`src/rtl/uart_pkg.sv`:
```
// Shared UART definitions: FSM states, oversampling constants and default frame parameters.
package uart_pkg;

    typedef enum logic [2:0] {
        IDLE,
        START,
        DATA,
        PARITY,
        STOP
    } uart_state_e;

    localparam int OVERSAMPLE  = 16;
    localparam int MID_SAMPLE  = 7;
    localparam int DEF_NB_DATA = 8;
    localparam int DEF_SB_TICK = 16;

    function automatic int max_int(input int a, input int b);
        return (a > b) ? a : b;
    endfunction

endpackage

```
`src/rtl/uart_rx_sync.sv`:
```
// Two-flop synchroniser for an asynchronous input.
// Latency: 2 clocks; no backpressure. Reset value is RST_VAL (idle-high by default).
module uart_rx_sync #(
    parameter logic RST_VAL = 1'b1
) (
    input  logic i_clk,
    input  logic i_reset,
    input  logic i_d,
    output logic o_q
);

    logic [1:0] sync_q;

    always_ff @(posedge i_clk or posedge i_reset) begin
        if (i_reset) begin
            sync_q <= {2{RST_VAL}};
        end else begin
            sync_q <= {sync_q[0], i_d};
        end
    end

    assign o_q = sync_q[1];

endmodule

```
`src/rtl/uart_rx.sv`:
```
// uart_rx: 16x-oversampled UART receiver; defining UART_RX_PARITY_EN adds a parity bit after the data.
// Latency: o_rx_done 1 clock after the i_tick ending the stop bit (plus 2-clock i_rx synchroniser).
// Backpressure: none; o_data and flags hold until the next frame, so each o_rx_done must be taken.
module uart_rx
    import uart_pkg::*;
#(
    parameter int NB_DATA    = DEF_NB_DATA,
    parameter int SB_TICK    = DEF_SB_TICK,
    parameter int PARITY_ODD = 0
) (
    input  logic               i_clk,
    input  logic               i_reset,
    input  logic               i_tick,
    input  logic               i_rx,
    output logic [NB_DATA-1:0] o_data,
    output logic               o_rx_done,
    output logic               o_frame_err,
    output logic               o_parity_err
);

    localparam int S_W = $clog2(max_int(OVERSAMPLE, SB_TICK));
    localparam int N_W = $clog2(NB_DATA);

    localparam logic [S_W-1:0] S_MID  = S_W'(MID_SAMPLE);
    localparam logic [S_W-1:0] S_LAST = S_W'(OVERSAMPLE - 1);
    localparam logic [S_W-1:0] S_STOP = S_W'(SB_TICK - 1);
    localparam logic [N_W-1:0] N_LAST = N_W'(NB_DATA - 1);

    logic rx_s;

    uart_rx_sync #(.RST_VAL(1'b1)) u_sync (
        .i_clk   (i_clk),
        .i_reset (i_reset),
        .i_d     (i_rx),
        .o_q     (rx_s)
    );

    uart_state_e        state_q, state_d;
    logic [S_W-1:0]     s_q, s_d;
    logic [N_W-1:0]     n_q, n_d;
    logic [NB_DATA-1:0] b_q, b_d;
    logic [NB_DATA-1:0] data_q, data_d;
    logic               ferr_q, ferr_d;
    logic               done_q, done_d;

`ifdef UART_RX_PARITY_EN
    localparam logic PAR_SENSE = (PARITY_ODD != 0);
    logic par_q, par_d;
    logic perr_q, perr_d;
`else
    // Parity sense has no effect without the parity stage.
    logic unused_parity_cfg;
    assign unused_parity_cfg = (PARITY_ODD != 0);
`endif

    always_ff @(posedge i_clk or posedge i_reset) begin
        if (i_reset) begin
            state_q <= IDLE;
            s_q     <= '0;
            n_q     <= '0;
            b_q     <= '0;
            data_q  <= '0;
            ferr_q  <= 1'b0;
            done_q  <= 1'b0;
`ifdef UART_RX_PARITY_EN
            par_q   <= 1'b0;
            perr_q  <= 1'b0;
`endif
        end else begin
            state_q <= state_d;
            s_q     <= s_d;
            n_q     <= n_d;
            b_q     <= b_d;
            data_q  <= data_d;
            ferr_q  <= ferr_d;
            done_q  <= done_d;
`ifdef UART_RX_PARITY_EN
            par_q   <= par_d;
            perr_q  <= perr_d;
`endif
        end
    end

    always_comb begin
        state_d = state_q;
        s_d     = s_q;
        n_d     = n_q;
        b_d     = b_q;
        data_d  = data_q;
        ferr_d  = ferr_q;
        done_d  = 1'b0;
`ifdef UART_RX_PARITY_EN
        par_d   = par_q;
        perr_d  = perr_q;
`endif

        case (state_q)
            IDLE: begin
                if (!rx_s) begin
                    state_d = START;
                    s_d     = '0;
                end
            end
            START: begin
                if (i_tick) begin
                    if (s_q == S_MID) begin
                        s_d = '0;
                        n_d = '0;
                        // A start bit that is high again at mid-bit was only a glitch.
                        state_d = rx_s ? IDLE : DATA;
                    end else begin
                        s_d = s_q + S_W'(1);
                    end
                end
            end
            DATA: begin
                if (i_tick) begin
                    if (s_q == S_LAST) begin
                        s_d = '0;
                        b_d = {rx_s, b_q[NB_DATA-1:1]};
                        if (n_q == N_LAST) begin
`ifdef UART_RX_PARITY_EN
                            state_d = PARITY;
`else
                            state_d = STOP;
`endif
                        end else begin
                            n_d = n_q + N_W'(1);
                        end
                    end else begin
                        s_d = s_q + S_W'(1);
                    end
                end
            end
`ifdef UART_RX_PARITY_EN
            PARITY: begin
                if (i_tick) begin
                    if (s_q == S_LAST) begin
                        s_d     = '0;
                        par_d   = rx_s;
                        state_d = STOP;
                    end else begin
                        s_d = s_q + S_W'(1);
                    end
                end
            end
`endif
            STOP: begin
                if (i_tick) begin
                    if (s_q == S_STOP) begin
                        data_d  = b_q;
                        ferr_d  = ~rx_s;
                        done_d  = 1'b1;
                        s_d     = '0;
                        state_d = IDLE;
`ifdef UART_RX_PARITY_EN
                        perr_d  = (^b_q) ^ par_q ^ PAR_SENSE;
`endif
                    end else begin
                        s_d = s_q + S_W'(1);
                    end
                end
            end
            default: begin
                state_d = IDLE;
                s_d     = '0;
            end
        endcase
    end

    assign o_data      = data_q;
    assign o_rx_done   = done_q;
    assign o_frame_err = ferr_q;
`ifdef UART_RX_PARITY_EN
    assign o_parity_err = perr_q;
`else
    assign o_parity_err = 1'b0;
`endif

endmodule

```
`config.mk`:
```
export PLATFORM = ihp-sg13g2
export DESIGN_NAME = uart_rx
export DESIGN_NICKNAME = d
export VERILOG_FILES = /design/src/rtl/uart_pkg.sv /design/src/rtl/uart_rx_sync.sv /design/src/rtl/uart_rx.sv
export SDC_FILE = /design/constraint.sdc
export NUM_CORES = 1
export LEC_CHECK = 0
export ABC_AREA = 1
export BUFFER_PORTS_ARGS = -buffer_cell sg13g2_buf_2
export CORE_UTILIZATION = 61
export DETAILED_ROUTE_END_ITERATION = 8
export PLACE_DENSITY_LB_ADDON = 0.12
export SLEW_MARGIN = 20
export SYNTH_ARGS = -nofsm -noshare
export SYNTH_HDL_FRONTEND = slang
export SYNTH_SLANG_ARGS = --single-unit
```
`constraint.sdc`:
```
create_clock -name i_clk -period 1.4 [get_ports i_clk]
set_input_delay 0.28 -clock i_clk [delete_from_list [all_inputs] [get_ports i_clk]]
set_output_delay 0.28 -clock i_clk [all_outputs]
set_load 0.005 [all_outputs]
```
==> results of run 1 <==
## worst max-delay path, delay by kind of cell (launching register included)
family	cells	cell delay, ns
and+or+nand+nor	3	0.46
DFF	1	0.24
buffers and inverters	1	0.18
AOI/OAI and AO/OA	1	0.13
## final cells by class
cell class | count | area [µm²]
Fill cell | 177 | 1130
Timing Repair Buffer | 24 | 207
Clock inverter | 2 | 10.9
Inverter | 19 | 103
Tie cell | 1 | 7.26
Sequential cell | 30 | 1470
Multi-Input combinational cell | 106 | 882
Clock buffer | 9 | 81.6
## cells in the final DEF (no fill, tap or decap), types with 2 or more instances in the layout
| cell | n |
|---|---|
| dfrbpq_1 | 30 |
| inv_1 | 21 |
| nor2_1 | 9 |
| nand4_1 | 4 |
| buf_2 | 23 |
| nand3_1 | 10 |
| xnor2_1 | 2 |
| a21oi_1 | 2 |
| o21ai_1 | 17 |
| nand2_1 | 53 |
| buf_1 | 9 |
| nand2b_1 | 4 |
## per-stage QoR
| stage | std cells | power [W] |
|---|---|---|
| finish | 191 | 0.00175 |
| global route | 191 | 0.00182 |
| CTS | 189 | 0.00175 |
| detailed placement | 178 | 0.00145 |
| global placement | 178 | 0.00144 |
| floorplan | 161 | 0.00140 |
## state kept, by name, indices dropped and copies added (netlist names)
signal and cells:
o_data 8, o_rx_done 1, u_sync.sync_q 2, b_q 8, n_q 3, o_frame_err 1, s_q 4, state_q 3
## cells by family (layout without fill, tap and decap cells)
logic type / Yosys count / in the layout
and+or+nand+nor: 84 / 84
AOI/OAI and AO/OA: 19 / 19
DFF: 30 / 30
other: 1 / 1
buffers and inverters: 24 / 54
xor gates and xnor gates: 3 / 3
## routing by layer
metal | track usage | wire (µm) | vias up
Metal1 | - | - | 588
Metal2 | 0.157 | 2070 | 505
Metal3 | 0.0931 | 1610 | 43
Metal4 | 0.00351 | 183 | 7
Metal5 | 0 | 32 | -
## worst paths after layout
path / start / end / slack (ns) / depth (start not counted)
worst max-delay path: s_q[0] / b_q[7] / 0.27 / 5
worst min-delay path: i_rx / u_sync.sync_q[0] / 0.17 / 2
worst max register to register: s_q[0] / b_q[7] / 0.27 / 5
worst min register to register: u_sync.sync_q[0] / u_sync.sync_q[1] / 0.20 / 0
max in group asynchronous: i_reset / o_data[6] / 0.79 / 3
min in group asynchronous: i_reset / state_q[1] / 0.33 / 2
## power breakdown
| group | switching, W | internal, W |
|---|---|---|
| combinational | 0.000115 | 0.0000728 |
| sequential | 0.0000340 | 0.00122 |
| clock | 0.000185 | 0.000130 |
| total | 0.000335 | 0.00142 |
==> out/results.tsv, run 1 <==
stage	metric	value	unit
detailed_routing	drc_errors	0	
timing	fin_tns_setup	0	ns
logic_synthesis	synthXorXnorAreaFrac	0.0171	
worst_setup_path	cp.arrival	1.22	ns
run_status	status	finished, final reports clean	
logic_synthesis	synth_common_cells	53 x nand2_1, 30 x dfrbpq_1, 19 x inv_1, 17 x o21ai_1, 10 x nand3_1	
timing	finalCriticalPeriod	1.13	ns
worst_setup_path	crit_type	reg2reg	
logic_synthesis	yosys.area.top_type_share	0.576	
worst_setup_path	worst_path_largest_cell_delay	0.24	ns
logic_synthesis	synth_most_common_cell	nand2_1	
floorplan	die_height	99.7	µm
timing	slew_headroom	0.896	
place	pre_cts_ws	0.172	ns
logic_synthesis	syn_inst	161	
place	dp.final_hpwl	2.89	mm
grt	grt.overflow.total	0	
grt	antenna_found_initial	0	
timing	fin_hold_ws	0.168	ns
grt	groute.usage.overall	0.0612	
timing	finClkSkew	0.00642	ns
final_layout	antennaDiodeCount	0	
logic_synthesis	synth_area_leader_cell	dfrbpq_1	
detailed_routing	wl_per_cell	20.4	µm
clock_tree	postCtsResizedCells	0	
clock_tree	cts.clk_slew.worst_paths	0.05	ns
detailed_routing	drtPass1Iterations	4	
final_layout	synthToLayoutAreaGrowth	8.17	%
timing	fmax	0.882	GHz
power_and_ir_drop	power_density	635	nW/µm²
floorplan	dieArea	9940	µm²
timing	hold_violations	0	
place	placed_cell_area	2650	µm²
timing	rsz0062_at_grt	no	
detailed_routing	drt_iter0_markers	49	
timing	drv_fanout	0	
final_layout	final_nets	195	
logic_synthesis	ys_ff_latch	30	
clock_tree	cts-buffers-inserted	9	
grt	grt_pass1_wl	6.59	mm
detailed_routing	viasPerCell	5.98	
detailed_routing	ant_nets	0	
floorplan	fp.dieW	99.7	µm
worst_setup_path	start_kind	flip-flop	
timing	setup_slack	0.267	ns
final_layout	drive_gt1_frac	0.136	
timing	worstMarginPinSlew	0.260	ns
worst_setup_path	path_common_cell	nand3_1	
detailed_routing	num_vias	1143	
final_layout	final_util	0.710	
timing	final-max-slew-violation-count	0	
logic_synthesis	synth_flop_cell	dfrbpq_1	
grt	first_global_vias	1145	
logic_synthesis	syn_area	2550	µm²
clock_tree	worstSkewPairLatency	0.22	ns
worst_hold_path	min_path_type	in2reg	
worst_setup_path	cp_max_fo	8	
logic_synthesis	synth-seq-area-share	0.576	
clock_tree	cts_setup_buffers	0	
job	drv_cap	0	
floorplan	num_rows	16	
final_layout	final_area	2760	µm²
worst_setup_path	required	1.49	ns
logic_synthesis	synth_compound_area_frac	0.0675	
floorplan	pin_count	15	
clock_tree	clock-sinks	30	
clock_tree	cts_root_buffer	buf_2	
logic_synthesis	synth_comb_area_leader	simple AND/OR/NAND/NOR gates	
clock_tree	holdBufCountCts	0	
power_and_ir_drop	p_leak	84.4	nW
logic_synthesis	yosys.area_share.simple	0.261	
logic_synthesis	synth_cell_type_count	20	
power_and_ir_drop	vdd_ir_drop_max	4640	µV
worst_setup_path	critPathSlowestCell	dfrbpq_1	
clock_tree	cts.path.max_buffers	2	
floorplan	nWellTaps	0	
timing	fin_crit_sh	0.809	
grt	grt_max_degree	9	
logic_synthesis	syn_avg_cell_area	15.9	µm²
clock_tree	cts_htree_levels	3	
logic_synthesis	syn_nets	165	
detailed_routing	finalWirelength	3.90	mm
place	place_congestion	0.471	
timing	setup_violations	0	
floorplan	core_region_area	3890	µm²
floorplan	start_util	0.656	
worst_setup_path	crit_chain	nand3_1 > nor2_2 > nand3_1 > buf_1 > o21ai_1	
logic_synthesis	synthMuxAreaShare	0	
worst_setup_path	cp-end-kind	flip-flop	
logic_synthesis	synth_area_leaders	dfrbpq_1 58%, nand2_1 15%, o21ai_1 6.0%	
clock_tree	cts_tree	done	
logic_synthesis	yosysWarnings	1	
place	io_buffers	13	
Note: power is estimated with default switching activity, not from simulation.
==> run 2: changes to the inputs <==
--- a/config.mk
+++ b/config.mk
@@ -7,7 +7,7 @@
 export LEC_CHECK = 0
 export ABC_AREA = 1
 export BUFFER_PORTS_ARGS = -buffer_cell sg13g2_buf_2
-export CORE_UTILIZATION = 61
+export CORE_UTILIZATION = 57
 export DETAILED_ROUTE_END_ITERATION = 8
 export PLACE_DENSITY_LB_ADDON = 0.12
 export SLEW_MARGIN = 20
==> constraint.sdc (replaced) <==
create_clock -name i_clk -period 1.12 [get_ports i_clk]
set_input_delay 0.224 -clock i_clk [delete_from_list [all_inputs] [get_ports i_clk]]
set_output_delay 0.224 -clock i_clk [all_outputs]
set_load 0.005 [all_outputs]
==> run 2 against run 1 <==
  * Die area grew 4.5%
  * Core utilization shrank 4.8 points
  * Critical path depth grew 1
  * Flip-flop and latch count is the same
  * First-iteration DRC count grew 22%
  * Worst setup slack lost 0.19 ns
  * Routed wire length shrank 1.7%
  * Largest power group unchanged
==> out/results.tsv, run 2 (same netlist as run 1, synthesis figures left out) <==
stage	metric	value	unit
timing	drv_fanout	0	
detailed_routing	drt_iter0_markers	60	
timing	finClkSkew	0.00676	ns
grt	metal4_usage	0	
floorplan	num_rows	17	
worst_setup_path	cp.arrival	1.15	ns
place	io_buffers	13	
worst_setup_path	crit_type	reg2reg	
worst_setup_path	cp_max_fo	7	
final_layout	synthToLayoutAreaGrowth	10.3	%
timing	setup_slack	0.0747	ns
grt	grt_max_degree	9	
grt	first_global_vias	1093	
grt	use_metal3	0.0853	
timing	fmax	0.957	GHz
run_status	status	finished, final reports clean	
final_layout	final_cell_mix	51 x nand2_1, 27 x dfrbpq_1, 24 x buf_2, 21 x inv_1, 17 x o21ai_1	
place	place_congestion	0.468	
grt	antenna_found_initial	0	
detailed_routing	num_vias	1106	
clock_tree	cts_root_buffer	buf_2	
clock_tree	cts.clk_slew.worst_paths	0.05	ns
clock_tree	worstSkewPairLatency	0.24	ns
clock_tree	cts_htree_levels	3	
job	drv_cap	0	
place	pre_cts_ws	0.0388	ns
floorplan	core_region_area	4260	µm²
final_layout	fillers	226	
grt	groute.usage.overall	0.0584	
detailed_routing	wl_metal3	1.65	mm
detailed_routing	ant_nets	0	
detailed_routing	drtPass1Iterations	4	
timing	slew_headroom	0.902	
final_layout	fin_cells	195	
floorplan	dieArea	10400	µm²
power_and_ir_drop	power_density	788	nW/µm²
detailed_routing	wl_per_cell	19.6	µm
power_and_ir_drop	pwr-share-comb	0.114	
power_and_ir_drop	power.internal	0.00179	W
power_and_ir_drop	vdd_ir_drop_max	8060	µV
detailed_routing	viasPerCell	5.67	
grt	grt.overflow.total	0	
detailed_routing	metal2_length	2.09	mm
final_layout	final_util	0.662	
worst_hold_path	hold_depth	2	
floorplan	fp.dieW	102	µm
grt	use_metal2	0.158	
final_layout	seq_area	1480	µm²
worst_setup_path	cp-end-kind	flip-flop	
timing	finalCriticalPeriod	1.05	ns
grt	grt_busiest_layer	Metal2	
timing	fin_crit_sh	0.933	
final_layout	final_nets	199	
power_and_ir_drop	power.share.clock	0.180	
detailed_routing	drc_errors	0	
timing	worstMarginPinSlew	0.246	ns
grt	grt_pass1_wl	6.42	mm
final_layout	antennaDiodeCount	0	
worst_setup_path	start_kind	flip-flop	
worst_hold_path	min_path_type	in2reg	
final_layout	multi_input_area	893	µm²
detailed_routing	finalWirelength	3.83	mm
timing	fin_hold_ws	0.0941	ns
power_and_ir_drop	netSwitchingFraction	0.193	
floorplan	start_util	0.600	
floorplan	nWellTaps	0	
clock_tree	clock-sinks	30	
floorplan	die_height	102	µm
worst_setup_path	required	1.23	ns
power_and_ir_drop	p_switching	0.000428	W
timing	hold_violations	0	
place	place_inst	179	
power_and_ir_drop	seq_power_share	0.706	
final_layout	drive_gt1_frac	0.174	
clock_tree	cts_tree	done	
timing	final-max-slew-violation-count	0	
final_layout	layout_commonest_cell	nand2_1	
place	dp.final_hpwl	2.78	mm
clock_tree	holdBufCountCts	0	
timing	setup_violations	0	
worst_setup_path	worstRegToRegCells	6	
clock_tree	cts-buffers-inserted	9	
detailed_routing	dr_wl_metal4	91	µm
power_and_ir_drop	p_leak	100	nW
power_and_ir_drop	p_total	0.00222	W
floorplan	pin_count	15	
clock_tree	cts.path.max_buffers	2	
## run 2: cell count changes in the layout (fill, tap and decap cells not counted), sizes merged
cell,change
buf,+4
## run 2: worst max-delay path, stage by stage (launching register included)
cell and delay (ns):
dfrbpq_2 0.21, nand3_1 0.17, nor2_2 0.13, nand4_1 0.11, buf_2 0.13, buf_4 0.10, o21ai_1 0.08
## run 2: power by group through the flow
stage	clock network [W]	registers [W]	logic, W
detailed placement	0	0.00158	0.000232
finish	0.000400	0.00157	0.000253
CTS	0.000414	0.00156	0.000236
floorplan	0	0.00157	0.000181
global placement	0	0.00158	0.000224
global route	0.000461	0.00157	0.000293
## run 2: worst paths after layout
path	slack, ns	from	to
worst min register to register	0.19	u_sync.sync_q[0]	u_sync.sync_q[1]
worst max-delay path	0.07	s_q[1]	o_data[7]
max in group asynchronous	0.51	i_reset	n_q[2]
min in group asynchronous	0.29	i_reset	state_q[1]
worst max register to register	0.07	s_q[1]	o_data[7]
worst min-delay path	0.09	i_rx	u_sync.sync_q[0]
## run 2: metal layers
metal / up-vias / share of wire
Metal5: - / 0
Metal4: 0 / 0.024
Metal3: 23 / 0.43
Metal2: 487 / 0.55
Metal1: 596 / -
## run 2: metrics by stage
step	area (µm²)	TNS, ns
2_1_floorplan	2550	0
3_3_place_gp	2660	0
3_5_place_dp	2660	0
4_1_cts	2750	0
5_1_grt	2820	-0.00843
6_report	2820	0
## run 2: cell type report
type | count | area share
Sequential cell | 30 | 0.524
Multi-Input combinational cell | 106 | 0.317
Timing Repair Buffer | 28 | 0.0870
Inverter | 19 | 0.0367
Clock buffer | 9 | 0.0290
Clock inverter | 2 | 0.00387
Tie cell | 1 | 0.00258
## run 2: repair_timing
item,4_1_cts,5_1_grt
setup endpoints to repair,0,22
setup buffers,0,5
resized for setup,0,10
endpoints found under the hold margin,0,0
